<file path="src/rtl/owt_mcst_tx_ctrl.sv">
// LV-side one-wire transmitter: sends a Manchester-coded sync/CMD/DATA/CRC8 frame,
// then waits for the receive path's frame acknowledge or a response timeout.
module owt_mcst_tx_ctrl #(
   parameter int HALF_CYC     = 16,
   parameter int SYNC_BIT_NUM = 12,
   parameter int CMD_BIT_NUM  = 8,
   parameter int DATA_BIT_NUM = 8,
   parameter int CRC_BIT_NUM  = 8,
   parameter int RSP_TMO_CYC  = 4096,
   parameter int TMO_CNT_W    = 13
) (
   input  logic                    i_clk,
   input  logic                    i_rst_n,
   input  logic                    i_owt_tx_req,
   input  logic [CMD_BIT_NUM-1:0]  i_owt_tx_cmd,
   input  logic [DATA_BIT_NUM-1:0] i_owt_tx_data,
   output logic                    o_owt_tx_rdy,
   output logic                    o_lv_hv_owt_tx,
   output logic [CMD_BIT_NUM-1:0]  o_owt_tx_cmd_lock,
   output logic                    o_owt_tx_done,
   input  logic                    i_owt_rx_ack,
   output logic                    o_owt_tx_rsp_ok,
   output logic                    o_owt_tx_tmo
);

   localparam int HALF_W   = (HALF_CYC > 2) ? $clog2(HALF_CYC) : 1;
   localparam int MAX_A    = (SYNC_BIT_NUM > CMD_BIT_NUM) ? SYNC_BIT_NUM : CMD_BIT_NUM;
   localparam int MAX_B    = (DATA_BIT_NUM > CRC_BIT_NUM) ? DATA_BIT_NUM : CRC_BIT_NUM;
   localparam int MAX_C    = (MAX_A > MAX_B) ? MAX_A : MAX_B;
   localparam int MAX_BITS = (MAX_C > 4) ? MAX_C : 4;
   localparam int BIT_W    = $clog2(MAX_BITS);

   localparam logic [HALF_W-1:0]    HALF_LAST = HALF_W'(HALF_CYC - 1);
   localparam logic [BIT_W-1:0]     SYNC_LAST = BIT_W'(SYNC_BIT_NUM - 1);
   localparam logic [BIT_W-1:0]     CMD_LAST  = BIT_W'(CMD_BIT_NUM - 1);
   localparam logic [BIT_W-1:0]     DATA_LAST = BIT_W'(DATA_BIT_NUM - 1);
   localparam logic [BIT_W-1:0]     CRC_LAST  = BIT_W'(CRC_BIT_NUM - 1);
   localparam logic [BIT_W-1:0]     RAW_LAST  = BIT_W'(3);
   localparam logic [TMO_CNT_W-1:0] TMO_LAST  = TMO_CNT_W'(RSP_TMO_CYC - 1);

   typedef enum logic [2:0] {
      ST_IDLE,
      ST_SYNC_HEAD,
      ST_SYNC_TAIL,
      ST_CMD,
      ST_DATA,
      ST_CRC,
      ST_END_TAIL,
      ST_WAIT_RSP
   } state_t;

   state_t                  state_q, state_d;
   logic [HALF_W-1:0]       half_cnt_q, half_cnt_d;
   logic                    half_flag_q, half_flag_d;
   logic [BIT_W-1:0]        bit_cnt_q, bit_cnt_d;
   logic [CMD_BIT_NUM-1:0]  cmd_lock_q, cmd_lock_d;
   logic [CMD_BIT_NUM-1:0]  cmd_sh_q, cmd_sh_d;
   logic [DATA_BIT_NUM-1:0] data_sh_q, data_sh_d;
   logic [7:0]              crc_q, crc_d;
   logic [TMO_CNT_W-1:0]    tmo_cnt_q, tmo_cnt_d;
   logic                    line_q, line_d;
   logic                    rdy_q, rdy_d;
   logic                    done_q, done_d;
   logic                    rsp_ok_q, rsp_ok_d;
   logic                    tmo_q, tmo_d;

   logic       unit_end;
   logic       cur_bit;
   logic [7:0] crc_fold;

   assign unit_end = (half_cnt_q == HALF_LAST);
   assign cur_bit  = (state_q == ST_CMD) ? cmd_sh_q[CMD_BIT_NUM-1] : data_sh_q[DATA_BIT_NUM-1];
   // Serial CRC8 (poly 0x07) step for the payload bit that is just finishing.
   assign crc_fold = {crc_q[6:0], 1'b0} ^ ((crc_q[7] ^ cur_bit) ? 8'h07 : 8'h00);

   always_comb begin
      state_d     = state_q;
      half_cnt_d  = half_cnt_q;
      half_flag_d = half_flag_q;
      bit_cnt_d   = bit_cnt_q;
      cmd_lock_d  = cmd_lock_q;
      cmd_sh_d    = cmd_sh_q;
      data_sh_d   = data_sh_q;
      crc_d       = crc_q;
      tmo_cnt_d   = tmo_cnt_q;
      done_d      = 1'b0;
      rsp_ok_d    = 1'b0;
      tmo_d       = 1'b0;

      case (state_q)
         ST_IDLE: begin
            if (i_owt_tx_req) begin
               cmd_lock_d  = i_owt_tx_cmd;
               cmd_sh_d    = i_owt_tx_cmd;
               data_sh_d   = i_owt_tx_data;
               crc_d       = 8'h00;
               half_cnt_d  = '0;
               half_flag_d = 1'b0;
               bit_cnt_d   = '0;
               state_d     = ST_SYNC_HEAD;
            end
         end
         ST_WAIT_RSP: begin
            if (i_owt_rx_ack) begin
               rsp_ok_d = 1'b1;
               state_d  = ST_IDLE;
            end else if (tmo_cnt_q == TMO_LAST) begin
               tmo_d   = 1'b1;
               state_d = ST_IDLE;
            end else begin
               tmo_cnt_d = tmo_cnt_q + TMO_CNT_W'(1);
            end
         end
         default: begin
            if (!unit_end) begin
               half_cnt_d = half_cnt_q + HALF_W'(1);
            end else begin
               half_cnt_d  = '0;
               half_flag_d = ~half_flag_q;
               case (state_q)
                  ST_SYNC_HEAD: begin
                     if (half_flag_q) begin
                        if (bit_cnt_q == SYNC_LAST) begin
                           bit_cnt_d = '0;
                           state_d   = ST_SYNC_TAIL;
                        end else begin
                           bit_cnt_d = bit_cnt_q + BIT_W'(1);
                        end
                     end
                  end
                  ST_SYNC_TAIL: begin
                     if (bit_cnt_q == RAW_LAST) begin
                        bit_cnt_d = '0;
                        state_d   = ST_CMD;
                     end else begin
                        bit_cnt_d = bit_cnt_q + BIT_W'(1);
                     end
                  end
                  ST_CMD: begin
                     if (half_flag_q) begin
                        crc_d    = crc_fold;
                        cmd_sh_d = {cmd_sh_q[CMD_BIT_NUM-2:0], 1'b0};
                        if (bit_cnt_q == CMD_LAST) begin
                           bit_cnt_d = '0;
                           state_d   = ST_DATA;
                        end else begin
                           bit_cnt_d = bit_cnt_q + BIT_W'(1);
                        end
                     end
                  end
                  ST_DATA: begin
                     if (half_flag_q) begin
                        crc_d     = crc_fold;
                        data_sh_d = {data_sh_q[DATA_BIT_NUM-2:0], 1'b0};
                        if (bit_cnt_q == DATA_LAST) begin
                           bit_cnt_d = '0;
                           state_d   = ST_CRC;
                        end else begin
                           bit_cnt_d = bit_cnt_q + BIT_W'(1);
                        end
                     end
                  end
                  ST_CRC: begin
                     // The CRC is final by now, so it is shifted out in place.
                     if (half_flag_q) begin
                        crc_d = {crc_q[6:0], 1'b0};
                        if (bit_cnt_q == CRC_LAST) begin
                           bit_cnt_d = '0;
                           state_d   = ST_END_TAIL;
                        end else begin
                           bit_cnt_d = bit_cnt_q + BIT_W'(1);
                        end
                     end
                  end
                  default: begin
                     if (bit_cnt_q == RAW_LAST) begin
                        bit_cnt_d = '0;
                        tmo_cnt_d = '0;
                        done_d    = 1'b1;
                        state_d   = ST_WAIT_RSP;
                     end else begin
                        bit_cnt_d = bit_cnt_q + BIT_W'(1);
                     end
                  end
               endcase
            end
         end
      endcase
   end

   // Line level for the unit that starts next cycle; Manchester halves are the bit then its inverse.
   always_comb begin
      line_d = 1'b0;
      case (state_d)
         ST_SYNC_HEAD: line_d = half_flag_d;
         ST_SYNC_TAIL: line_d = ~bit_cnt_d[1];
         ST_CMD:       line_d = cmd_sh_d[CMD_BIT_NUM-1] ^ half_flag_d;
         ST_DATA:      line_d = data_sh_d[DATA_BIT_NUM-1] ^ half_flag_d;
         ST_CRC:       line_d = crc_d[7] ^ half_flag_d;
         ST_END_TAIL:  line_d = ~bit_cnt_d[1];
         default:      line_d = 1'b0;
      endcase
      rdy_d = (state_d == ST_IDLE);
   end

   always_ff @(posedge i_clk or negedge i_rst_n) begin
      if (!i_rst_n) begin
         state_q     <= ST_IDLE;
         half_cnt_q  <= '0;
         half_flag_q <= 1'b0;
         bit_cnt_q   <= '0;
         cmd_lock_q  <= '0;
         cmd_sh_q    <= '0;
         data_sh_q   <= '0;
         crc_q       <= '0;
         tmo_cnt_q   <= '0;
         line_q      <= 1'b0;
         rdy_q       <= 1'b1;
         done_q      <= 1'b0;
         rsp_ok_q    <= 1'b0;
         tmo_q       <= 1'b0;
      end else begin
         state_q     <= state_d;
         half_cnt_q  <= half_cnt_d;
         half_flag_q <= half_flag_d;
         bit_cnt_q   <= bit_cnt_d;
         cmd_lock_q  <= cmd_lock_d;
         cmd_sh_q    <= cmd_sh_d;
         data_sh_q   <= data_sh_d;
         crc_q       <= crc_d;
         tmo_cnt_q   <= tmo_cnt_d;
         line_q      <= line_d;
         rdy_q       <= rdy_d;
         done_q      <= done_d;
         rsp_ok_q    <= rsp_ok_d;
         tmo_q       <= tmo_d;
      end
   end

   assign o_owt_tx_rdy      = rdy_q;
   assign o_lv_hv_owt_tx    = line_q;
   assign o_owt_tx_cmd_lock = cmd_lock_q;
   assign o_owt_tx_done     = done_q;
   assign o_owt_tx_rsp_ok   = rsp_ok_q;
   assign o_owt_tx_tmo      = tmo_q;

endmodule

</file>
<file path="config.mk">
export PLATFORM = asap7
export DESIGN_NAME = owt_mcst_tx_ctrl
export DESIGN_NICKNAME = d
export VERILOG_FILES = /design/src/rtl/owt_mcst_tx_ctrl.sv
export SDC_FILE = /design/constraint.sdc
export NUM_CORES = 1
export LEC_CHECK = 0
export BUFFER_PORTS_ARGS = -buffer_cell BUFx2_ASAP7_75t_R
export CORE_MARGIN = 1
export CORE_UTILIZATION = 32
export CORNER = TC
export CTS_CLUSTER_SIZE = 12
export DETAILED_ROUTE_END_ITERATION = 10
export HOLD_SLACK_MARGIN = 8.0
export MAX_ROUTING_LAYER = M5
export PLACE_DENSITY = 0.6
export SLEW_MARGIN = 20
export SYNTH_ARGS = -nofsm -noshare
export SYNTH_HDL_FRONTEND = slang
export SYNTH_SLANG_ARGS = --single-unit
</file>
<file path="constraint.sdc">
# times in ps, capacitances in fF
create_clock -name i_clk -period 400 [get_ports i_clk]
set_input_delay 40 -clock i_clk [delete_from_list [all_inputs] [get_ports i_clk]]
set_output_delay 40 -clock i_clk [all_outputs]
set_load 0.5 [all_outputs]
</file>
==> out/qor.yml, run 1 <==
status:
  status: "finished, final reports clean"
sta:
  setup_violations: 0
  setup-tns-final_ps: 0
  hold_viol: 0
  fin_crit_ps: 390
  relSlewSlack: 0.716
  fin_crit_sh: 0.976
  hold_slack_ps: 15.2
  tightest_slew_ps: 91.0
  clock_skew_ps: 4.31
  max_freq_mhz: 2560
  maxSlewViolCount: 0
  rsz0062_at_grt: "false"
finish:
  final_util: 0.402
  multi_input_area_sq_um: 22.0
  regArea_sq_um: 23.5
  fillerInstances: 729
  nNetsFinal: 488
  area_growth_pct: 22.4
  antenna_cells: 0
  fin_cells: 563
  layout-drive-gt1-share: 0.298
worst_setup_path:
  critical_path_buf_inv_count: 0
  worstPathMaxFanout: 6
  endpoint_kind: "flop"
  crit_chain: "OR4x2 -> OR4x1 -> AO21x1 -> OR3x1 -> OR5x1 -> NOR2x1 -> XNOR2x1 -> AND2x2"
  path_class: "reg -> reg"
  startpoint_type: "flop"
  cp.arrival_ps: 437
  cp.required_ps: 446
  r2r_start: "half_cnt_q[3]"
  r2r-end: "tmo_cnt_q[11]"
  r2r_setup_slack_ps: 10
  cp_slowest_stage_delay_ps: 70
  path_delay_family: "simple AND/OR/NAND/NOR gates"
  reg2reg_depth: 8
  crit_slowest_cell: "DFFASRHQNx1"
detailed_routing:
  vias_per_cell: 6.23
  wirelength_um: 938
  drtIter0Drc: 95
  vias: 3505
  drc: 0
  dr.pass1.iters: 4
  ant_nets: 0
  wl_per_cell_um: 1.67
clock_tree:
  cts_sinks: 62
  post-cts-setup-buffers: 0
  cts_root_buffer: "BUFx4"
  cts_tree: "done"
  cts.clk_slew.worst_paths_ps: 23
  htree_levels: 3
  insertion_delay_ps: 63
  clock_path_buffers: 2
  cts_buffers: 9
yosys:
  yosysTopAreaCell: "DFFASRHQNx1"
  synthTopCellsByCount: "DFFASRHQNx1 (62), INVx1 (46), NOR2x1 (27)"
  ys_seq_elements: 62
  syn_avg_cell_area_sq_um: 0.147
  synth_area_leaders: "DFFASRHQNx1 (47%), AO221x1 (5.0%), NOR2x1 (4.8%), AO21x1 (4.1%), INVx1 (4.1%)"
  yosysMostFrequentCell: "DFFASRHQNx1"
  yosysSeqAreaShare: 0.474
  syn_area_sq_um: 49.6
  synth-main-ff-cell: "DFFASRHQNx1"
  yosysWarnings: 1
  synth_top_area_frac: 0.474
  synthArstFlopShare: 1.00
  netlist_instances: 338
  synthDistinctLibCells: 34
die:
  dieWidth_um: 14.5
  core_area_sq_um: 151
  fp.dieArea_sq_um: 209
  die-height_um: 14.5
  placementRows: 45
  ios: 33
  start_util: 0.329
hold_path:
  hp-start: "i_owt_rx_ack"
  holdCritPathClass: "in -> reg"
  hold_depth: 4
  min_to: "o_owt_tx_tmo"
place:
  numPortBuffers: 32
  gp_congestion: 0.607
  dp.cells: 527
  hpwlAfterDp_um: 700
global_route:
  grtUsageTotal: 0.0743
  grt_pass1_vias: 3273
  grt_pass1_wl_um: 1530
  grt_max_degree: 39
  grt-ovfl-total: 0
pwr:
  vdd_drop_max_uv: 2780
  cellPowerDensity_nw_per_um2: 11200
  p_leak_uw: 0.0417
run:
  maxCapViolCount: 0
-- final cells by class --
| type | count | area share |
|---|---|---|
| well taps | 90 | 0.0432 |
| multi-input cells | 209 | 0.363 |
| inverters | 46 | 0.0331 |
| clock inverters | 6 | 0.00913 |
| clock buffers | 10 | 0.0180 |
| flip-flops and latches | 62 | 0.387 |
| repair buffers | 78 | 0.102 |
| tie cells | 62 | 0.0447 |
-- power breakdown --
group | internal (uW) | switching, uW | total, uW
logic | 142 | 156 | 298
clock network | 56.4 | 74.4 | 131
registers | 215 | 36.4 | 251
-- worst register-to-register path, stage by stage (launching register included) --
cell and delay [ps]:
DFFASRHQNx1 70, OR4x2 61, OR4x1 47, AO21x1 26
OR3x1 44, OR5x1 57, NOR2x1 21, XNOR2x1 25
AND2x2 22
-- worst max-delay path by stage --
| stage | end | slack [ps] | depth (start not counted) | start |
|---|---|---|---|---|
| 2_1_floorplan | tmo_cnt_q[11] | -16 | 10 | bit_cnt_q[0] |
| 3_3_place_gp | tmo_cnt_q[11] | 20 | 8 | half_cnt_q[3] |
| 3_5_place_dp | tmo_cnt_q[11] | 15 | 8 | half_cnt_q[3] |
| 4_1_cts | tmo_cnt_q[11] | 9 | 8 | half_cnt_q[3] |
| 5_1_grt | tmo_cnt_q[11] | 0.4 | 8 | half_cnt_q[3] |
| 6_report | tmo_cnt_q[11] | 10 | 8 | half_cnt_q[3] |
-- cell usage in the layout, fill, tap and decap left out, types with 2 or more instances in the layout --
master | synthesis | final
OAI22x1 | 8 | 8
OAI21x1 | 11 | 11
OR4x1 | 7 | 6
AOI21x1 | 5 | 5
INVx4 | 0 | 3
AND4x1 | 2 | 2
OR5x1 | 2 | 2
BUFx6f | 6 | 2
OR2x2 | 9 | 9
AND2x4 | 2 | 2
XOR2x2 | 3 | 3
TIEHIx1 | 1 | 62
OR3x1 | 19 | 19
NAND2x2 | 3 | 3
NOR2x1 | 27 | 27
AO21x1 | 23 | 23
INVx1 | 46 | 46
OA211x2 | 4 | 4
NAND2x1 | 13 | 13
AO32x1 | 4 | 4
OA21x2 | 12 | 12
BUFx3 | 4 | 24
DFFASRHQNx1 | 62 | 62
BUFx4 | 0 | 9
AND2x2 | 9 | 9
XNOR2x2 | 2 | 2
NOR3x1 | 2 | 2
AO221x1 | 17 | 17
BUFx2 | 8 | 52
AND3x1 | 20 | 20
-- cell families after synthesis --
kind of cell	Yosys count	synth area share
xor+xnor	7	0.0232
other cells	1	0.000882
simple gates	116	0.219
compound gates	86	0.201
buf+inv	66	0.0817
flops	62	0.474
-- what timing repair did --
item                                    4_1_cts  5_1_grt
hold buffers                                 20        0
hold endpoints to repair                     48        0
gates resized for setup                       0        1
endpoints found under the setup margin        0        2
-- per-stage QoR --
step                instance area, sq um  total power [uW]  worst slack [ps]
floorplan                           52.3               499             -16.2
global placement                    57.6               547              20.0
detailed placement                  57.6               551              14.7
CTS                                 60.7               685              8.67
global route                        60.7               711             0.399
finish                              60.7               680              9.72
-- registers in the layout, indices dropped and copies added, names as in the netlist --
| signal | cells |
|---|---|
| crc_q | 8 |
| o_owt_tx_cmd_lock | 8 |
| bit_cnt_q | 4 |
| o_owt_tx_rsp_ok | 1 |
| o_lv_hv_owt_tx | 1 |
| o_owt_tx_done | 1 |
| o_owt_tx_rdy | 1 |
| cmd_sh_q | 8 |
| half_cnt_q | 4 |
| tmo_cnt_q | 13 |
| data_sh_q | 8 |
| state_q | 3 |
| half_flag_q | 1 |
| o_owt_tx_tmo | 1 |
-- routing by layer --
| metal | part of all wire | GRT usage | wire [um] | up-vias |
|---|---|---|---|---|
| M6 | 0 | - | 0 | 0 |
| M2 | 0.40 | 0.126 | 371 | 1956 |
| M3 | 0.50 | 0.114 | 466 | 164 |
| M1 | - | - | - | 1353 |
| M7 | 0 | - | 0 | - |
| M5 | 0.028 | 0.0175 | 26 | 0 |
| M4 | 0.079 | 0.0213 | 74 | 32 |
Power figures use the tool's default switching activity.
==> run 2: changes to the inputs <==
--- a/config.mk
+++ b/config.mk
@@ -14,6 +14,7 @@
 export HOLD_SLACK_MARGIN = 8.0
 export MAX_ROUTING_LAYER = M5
 export PLACE_DENSITY = 0.6
+export REMOVE_ABC_BUFFERS = 1
 export SLEW_MARGIN = 20
 export SYNTH_ARGS = -nofsm -noshare
 export SYNTH_HDL_FRONTEND = slang
==> out/qor.yml, run 2 (synthesized netlist as in run 1, its figures left out) <==
detailed_routing:
  vias: 3553  # +1.4%
  m2_length_um: 388  # +4.6%
  dr_wl_m3_um: 455  # -2.4%
  m4WireLength_um: 58  # -22%
  drc: 0  # unchanged
  dr.pass1.iters: 4  # unchanged
  vias_per_cell: 6.33  # +1.7%
  wl_per_cell_um: 1.66  # -0.39%
  ant_nets: 0  # unchanged
  drtIter0Drc: 85  # -11%
  wirelength_um: 931  # -0.75%
  top_layer_used: "M5"
pwr:
  p_leak_uw: 0.0416  # -0.12%
  vdd_drop_max_uv: 2550  # -8.2%
  total_power_uw: 686  # +0.89%
  cellPowerDensity_nw_per_um2: 11300  # +1.0%
sta:
  fin_crit_sh: 0.966  # -0.00964
  rsz0062_at_grt: "false"
  setup_violations: 0  # unchanged
  clock_skew_ps: 4.53  # +0.220 ps
  fin_crit_ps: 386  # -3.85 ps
  hold_viol: 0  # unchanged
  max_freq_mhz: 2590  # +1.0%
  maxSlewViolCount: 0  # unchanged
  setup_slack_ps: 13.6  # +3.85 ps
  tightest_slew_ps: 127  # +36.3 ps
  relSlewSlack: 0.602  # -0.113
worst_setup_path:
  crit_chain: "OR2x2 -> OR3x1 -> OR4x1 -> AO21x1 -> OR3x1 -> OR5x1 -> NOR2x1 -> XNOR2x1 -> AND2x2"
  cp.required_ps: 444  # -3 ps
  crit_slowest_cell: "DFFASRHQNx1"
  worstPathMaxFanout: 4  # -2
  endpoint_kind: "flop"
  cp.arrival_ps: 430  # -7 ps
  path_class: "reg -> reg"
  critical_path_buf_inv_count: 0  # unchanged
  cpMostUsedCell: "OR3x1"
  path_delay_family: "simple AND/OR/NAND/NOR gates"
  startpoint_type: "flop"
  cp_slowest_stage_delay_ps: 63  # -8 ps
status:
  status: "finished, final reports clean"
finish:
  layout_common_cells: "DFFASRHQNx1 (62), TIEHIx1 (62), BUFx2 (53)"
  largest_reg_flops: 13  # unchanged
  antenna_cells: 0  # unchanged
  design_area_sq_um: 60.6  # -0.14%
  layout-drive-gt1-share: 0.297  # -0.000857
  nNetsFinal: 488  # unchanged
  fillerInstances: 730  # +0.14%
  area_growth_pct: 22.2
  regMostFlops: "tmo_cnt_q"
  fin_cells: 561  # -0.36%
  regArea_sq_um: 23.5  # unchanged
  multi_input_area_sq_um: 22.0  # about the same
  final_util: 0.402  # -0.000579
place:
  post-place-ws_ps: 6.37  # -8.29 ps
  numPortBuffers: 32  # unchanged
  post_dp_cell_area_sq_um: 57.3  # -0.51%
  dp.cells: 525  # -0.38%
  hpwlAfterDp_um: 703  # +0.44%
  gp_congestion: 0.630  # +3.9%
global_route:
  grt_max_degree: 38  # -2.6%
  grtUsageTotal: 0.0738  # -0.000449
  grt_pass1_wl_um: 1550  # +1.5%
  grt_pass1_vias: 3291  # +0.55%
  grt-ovfl-total: 0  # unchanged
die:
  placementRows: 45  # unchanged
  core_area_sq_um: 151  # unchanged
  ios: 33  # unchanged
  dieWidth_um: 14.5  # unchanged
  fp.dieArea_sq_um: 209  # unchanged
  start_util: 0.329  # unchanged
  die-height_um: 14.5  # unchanged
clock_tree:
  cts.clk_slew.worst_paths_ps: 20  # -2 ps
  cts_root_buffer: "BUFx4"
  clock_path_buffers: 2  # unchanged
  cts_buffers: 9  # unchanged
  cts_tree: "done"
  insertion_delay_ps: 61  # -2 ps
  htree_levels: 3  # unchanged
  cts_sinks: 62  # unchanged
run:
  maxCapViolCount: 0  # unchanged
hold_path:
  holdCritPathClass: "in -> reg"
==> run 2: cell types whose count changed in the layout (fill, tap and decap cells not counted) <==
cell,change
BUFx2,+1
BUFx6f,-2
BUFx10,+2
INVx5,-1
AO21x1,-1
BUFx3,+3
INVx3,-1
INVx4,-3
INVx6,-1
AO21x2,+1
==> run 2: final timing paths <==
path                                   from              endpoint  slack, ps  depth (start not counted)
max                            bit_cnt_q[1]         tmo_cnt_q[11]         14                          9
min                        i_owt_tx_data[0]          data_sh_q[0]         18                          3
max reg2reg                    bit_cnt_q[1]         tmo_cnt_q[11]         14                          9
min reg2reg                        crc_q[5]              crc_q[6]         58                          1
max in group asynchronous           i_rst_n  o_owt_tx_cmd_lock[6]        257                          4
min in group asynchronous           i_rst_n         tmo_cnt_q[10]         21                          3
==> run 2: worst register-to-register path, stage by stage (launching register included) <==
cell and delay, ps:
DFFASRHQNx1 63, OR2x2 33, OR3x1 40, OR4x1 46
AO21x1 28, OR3x1 36, OR5x1 55, NOR2x1 21
XNOR2x1 24, AND2x2 22
==> run 2: stage by stage <==
| stage | setup TNS, ps | hold slack, ps |
|---|---|---|
| after global placement | 0 | 59.7 |
| after detailed placement | 0 | 60.4 |
| after floorplan | -195 | 13.3 |
| after CTS | 0 | 8.49 |
| final | 0 | 17.9 |
| after global routing | 0 | 13.5 |
==> run 2: layout make-up <==
| type | instances | area share |
|---|---|---|
| Multi-Input combinational cell | 209 | 0.363 |
| Timing Repair Buffer | 78 | 0.100 |
| Tap cell | 90 | 0.0433 |
| Clock buffer | 14 | 0.0272 |
| Inverter | 46 | 0.0332 |
| Sequential cell | 62 | 0.388 |
| Tie cell | 62 | 0.0447 |
==> run 2: where the power goes <==
| part | internal, uW | switching (uW) | leakage [uW] |
|---|---|---|---|
| Clock | 74.3 | 60.6 | 0.00206 |
| Combinational | 143 | 158 | 0.0299 |
| Sequential | 215 | 34.8 | 0.00966 |
| Total | 432 | 254 | 0.0416 |
==> run 2: what timing repair did <==
action                     CTS  global route
setup buffers                0             3
setup endpoints to repair    0             2
hold endpoints to repair    41             2
resized for setup            0             2
hold buffers                17             2
==> run 2: layer usage <==
layer  GRT usage  vias up
M5        0.0204        0
M2         0.132     1997
M3         0.111      175
M1             -     1350
M4        0.0134       31
M6             -        0
M7             -        -
==> run 3: changes to the inputs <==
--- a/config.mk
+++ b/config.mk
@@ -15,6 +15,7 @@
 export MAX_ROUTING_LAYER = M5
 export PLACE_DENSITY = 0.6
 export REMOVE_ABC_BUFFERS = 1
+export SETUP_SLACK_MARGIN = 15.0
 export SLEW_MARGIN = 20
 export SYNTH_ARGS = -nofsm -noshare
 export SYNTH_HDL_FRONTEND = slang
==> constraint.sdc (replaced) <==
# times in ps, capacitances in fF
create_clock -name i_clk -period 400 [get_ports i_clk]
set_input_delay 40 -clock i_clk [delete_from_list [all_inputs] [get_ports i_clk]]
set_output_delay 40 -clock i_clk [all_outputs]
set_load 1 [all_outputs]
==> out/qor.yml, run 3 (synthesized netlist as in run 1, its figures left out) <==
worst_setup_path:
  path_class: "reg -> reg"
  endpoint_kind: "flop"
  cp.arrival_ps: 435  # +5 ps
  worstPathMaxFanout: 5  # +1
  startpoint_type: "flop"
  cp.required_ps: 454  # +11 ps
sta:
  rsz0062_at_grt: "true"
  relSlewSlack: 0.609  # +0.00702
  setup_violations: 0  # unchanged
  max_freq_mhz: 2630  # +1.6%
  hold_viol: 0  # unchanged
  hold_slack_ps: 17.9  # +0.0366 ps
  fin_crit_sh: 0.951  # -0.0153
  clock_skew_ps: 4.19  # -0.332 ps
  fin_crit_ps: 380  # -6.10 ps
  maxSlewViolCount: 0  # unchanged
  tightest_slew_ps: 125  # -2.25 ps
finish:
  final_util: 0.409  # +0.00686
  fillerInstances: 726  # -0.55%
  multi_input_area_sq_um: 22.2  # +0.60%
  regMostFlops: "tmo_cnt_q"
  layout-drive-gt1-share: 0.313  # +0.0153
  regArea_sq_um: 23.5  # unchanged
  area_growth_pct: 24.3
  largest_reg_flops: 13  # unchanged
  nNetsFinal: 497  # +1.8%
  layout_common_cells: "DFFASRHQNx1 (62), TIEHIx1 (62), BUFx2 (53)"
  antenna_cells: 0  # unchanged
  fin_cells: 570  # +1.6%
clock_tree:
  cts_sinks: 62  # unchanged
  insertion_delay_ps: 61  # about the same
  cts_buffers: 9  # unchanged
  htree_levels: 3  # unchanged
  cts.clk_slew.worst_paths_ps: 20  # about the same
  cts_root_buffer: "BUFx4"
  clock_path_buffers: 2  # unchanged
  cts_tree: "done"
global_route:
  grtUsageTotal: 0.0740  # +0.000131
  grt_pass1_wl_um: 1560  # +0.26%
  grt_max_degree: 38  # unchanged
  grt_pass1_vias: 3299  # +0.24%
  grt-ovfl-total: 0  # unchanged
detailed_routing:
  vias: 3610  # +1.6%
  ant_nets: 0  # unchanged
  vias_per_cell: 6.33  # unchanged
  drc: 0  # unchanged
  drtIter0Drc: 75  # -12%
  dr.pass1.iters: 4  # unchanged
  wirelength_um: 940  # +0.97%
  wl_per_cell_um: 1.65  # -0.63%
pwr:
  vdd_drop_max_uv: 2550  # about the same
  p_leak_uw: 0.0436  # +4.8%
  cellPowerDensity_nw_per_um2: 11300  # about the same
  total_power_uw: 699  # +1.8%
place:
  gp_congestion: 0.630  # unchanged
  numPortBuffers: 32  # unchanged
  hpwlAfterDp_um: 703  # unchanged
  dp.cells: 525  # unchanged
die:
  placementRows: 45  # unchanged
  ios: 33  # unchanged
  fp.dieArea_sq_um: 209  # unchanged
  dieWidth_um: 14.5  # unchanged
  core_area_sq_um: 151  # unchanged
  start_util: 0.329  # unchanged
  die-height_um: 14.5  # unchanged
run:
  maxCapViolCount: 0  # unchanged
hold_path:
  holdCritPathClass: "in -> reg"
status:
  status: "finished, final reports clean"
run 3: metal layers:
| layer | wire length [um] | GRT usage | vias up |
|---|---|---|---|
| M1 | - | - | 1367 |
| M2 | 379 | 0.134 | 2003 |
| M3 | 460 | 0.110 | 209 |
| M4 | 71 | 0.0136 | 31 |
| M5 | 28 | 0.0204 | 0 |
| M6 | 0 | - | 0 |
| M7 | 0 | - | - |
run 3: critical path: stages, from the launching register on:
cell and delay, ps:
DFFASRHQNx1 63, BUFx3 25, OR3x1 34, OR3x1 37
AO21x1 27, AO221x1 35, AO21x2 33, OA21x2 26
AO221x1 32, XOR2x1 26, AO221x2 34
run 3: layout make-up:
type | count | area share
sequential | 62 | 0.381
timing repair buffer | 87 | 0.113
inverter | 46 | 0.0326
tap | 90 | 0.0426
multi-input combinational | 209 | 0.360
tie | 62 | 0.0440
clock buffer | 14 | 0.0267
run 3: report_power, final:
group	leakage, uW	switching (uW)	internal [uW]	total (uW)
clock	0.00206	60.4	74.3	135
sequential	0.00966	33.6	215	249
combinational	0.0319	165	149	315
total	0.0436	259	439	699
run 3: path summary, 6_finish.rpt:
path	from	end	slack (ps)	cells after the start
setup / recovery	bit_cnt_q[1]	o_lv_hv_owt_tx	20	10
max in group asynchronous	i_rst_n	cmd_sh_q[7]	257	4
min in group asynchronous	i_rst_n	tmo_cnt_q[10]	21	3
setup reg to reg	bit_cnt_q[1]	o_lv_hv_owt_tx	20	10
hold / removal	i_owt_tx_data[0]	data_sh_q[0]	18	3
hold reg to reg	crc_q[5]	crc_q[6]	58	1
run 3: per-stage QoR:
stage | cell area [sq um] | setup TNS [ps] | setup WS [ps]
after floorplan | 50.2 | -195 | -51.1
after global placement | 57.3 | 0 | 14.2
after detailed placement | 57.3 | 0 | 6.37
after CTS | 60.5 | 0 | 15.2
after global routing | 61.6 | 0 | 9.85
final | 61.6 | 0 | 19.7
run 3: timing repair:
| action | 4_1_cts | 5_1_grt |
|---|---|---|
| setup buffers | 3 | 9 |
| pin swaps | 2 | 6 |
| endpoints found under the setup margin | 3 | 3 |
| endpoints found under the hold margin | 41 | 2 |
| gates resized for setup | 2 | 1 |
| hold buffers | 17 | 2 |
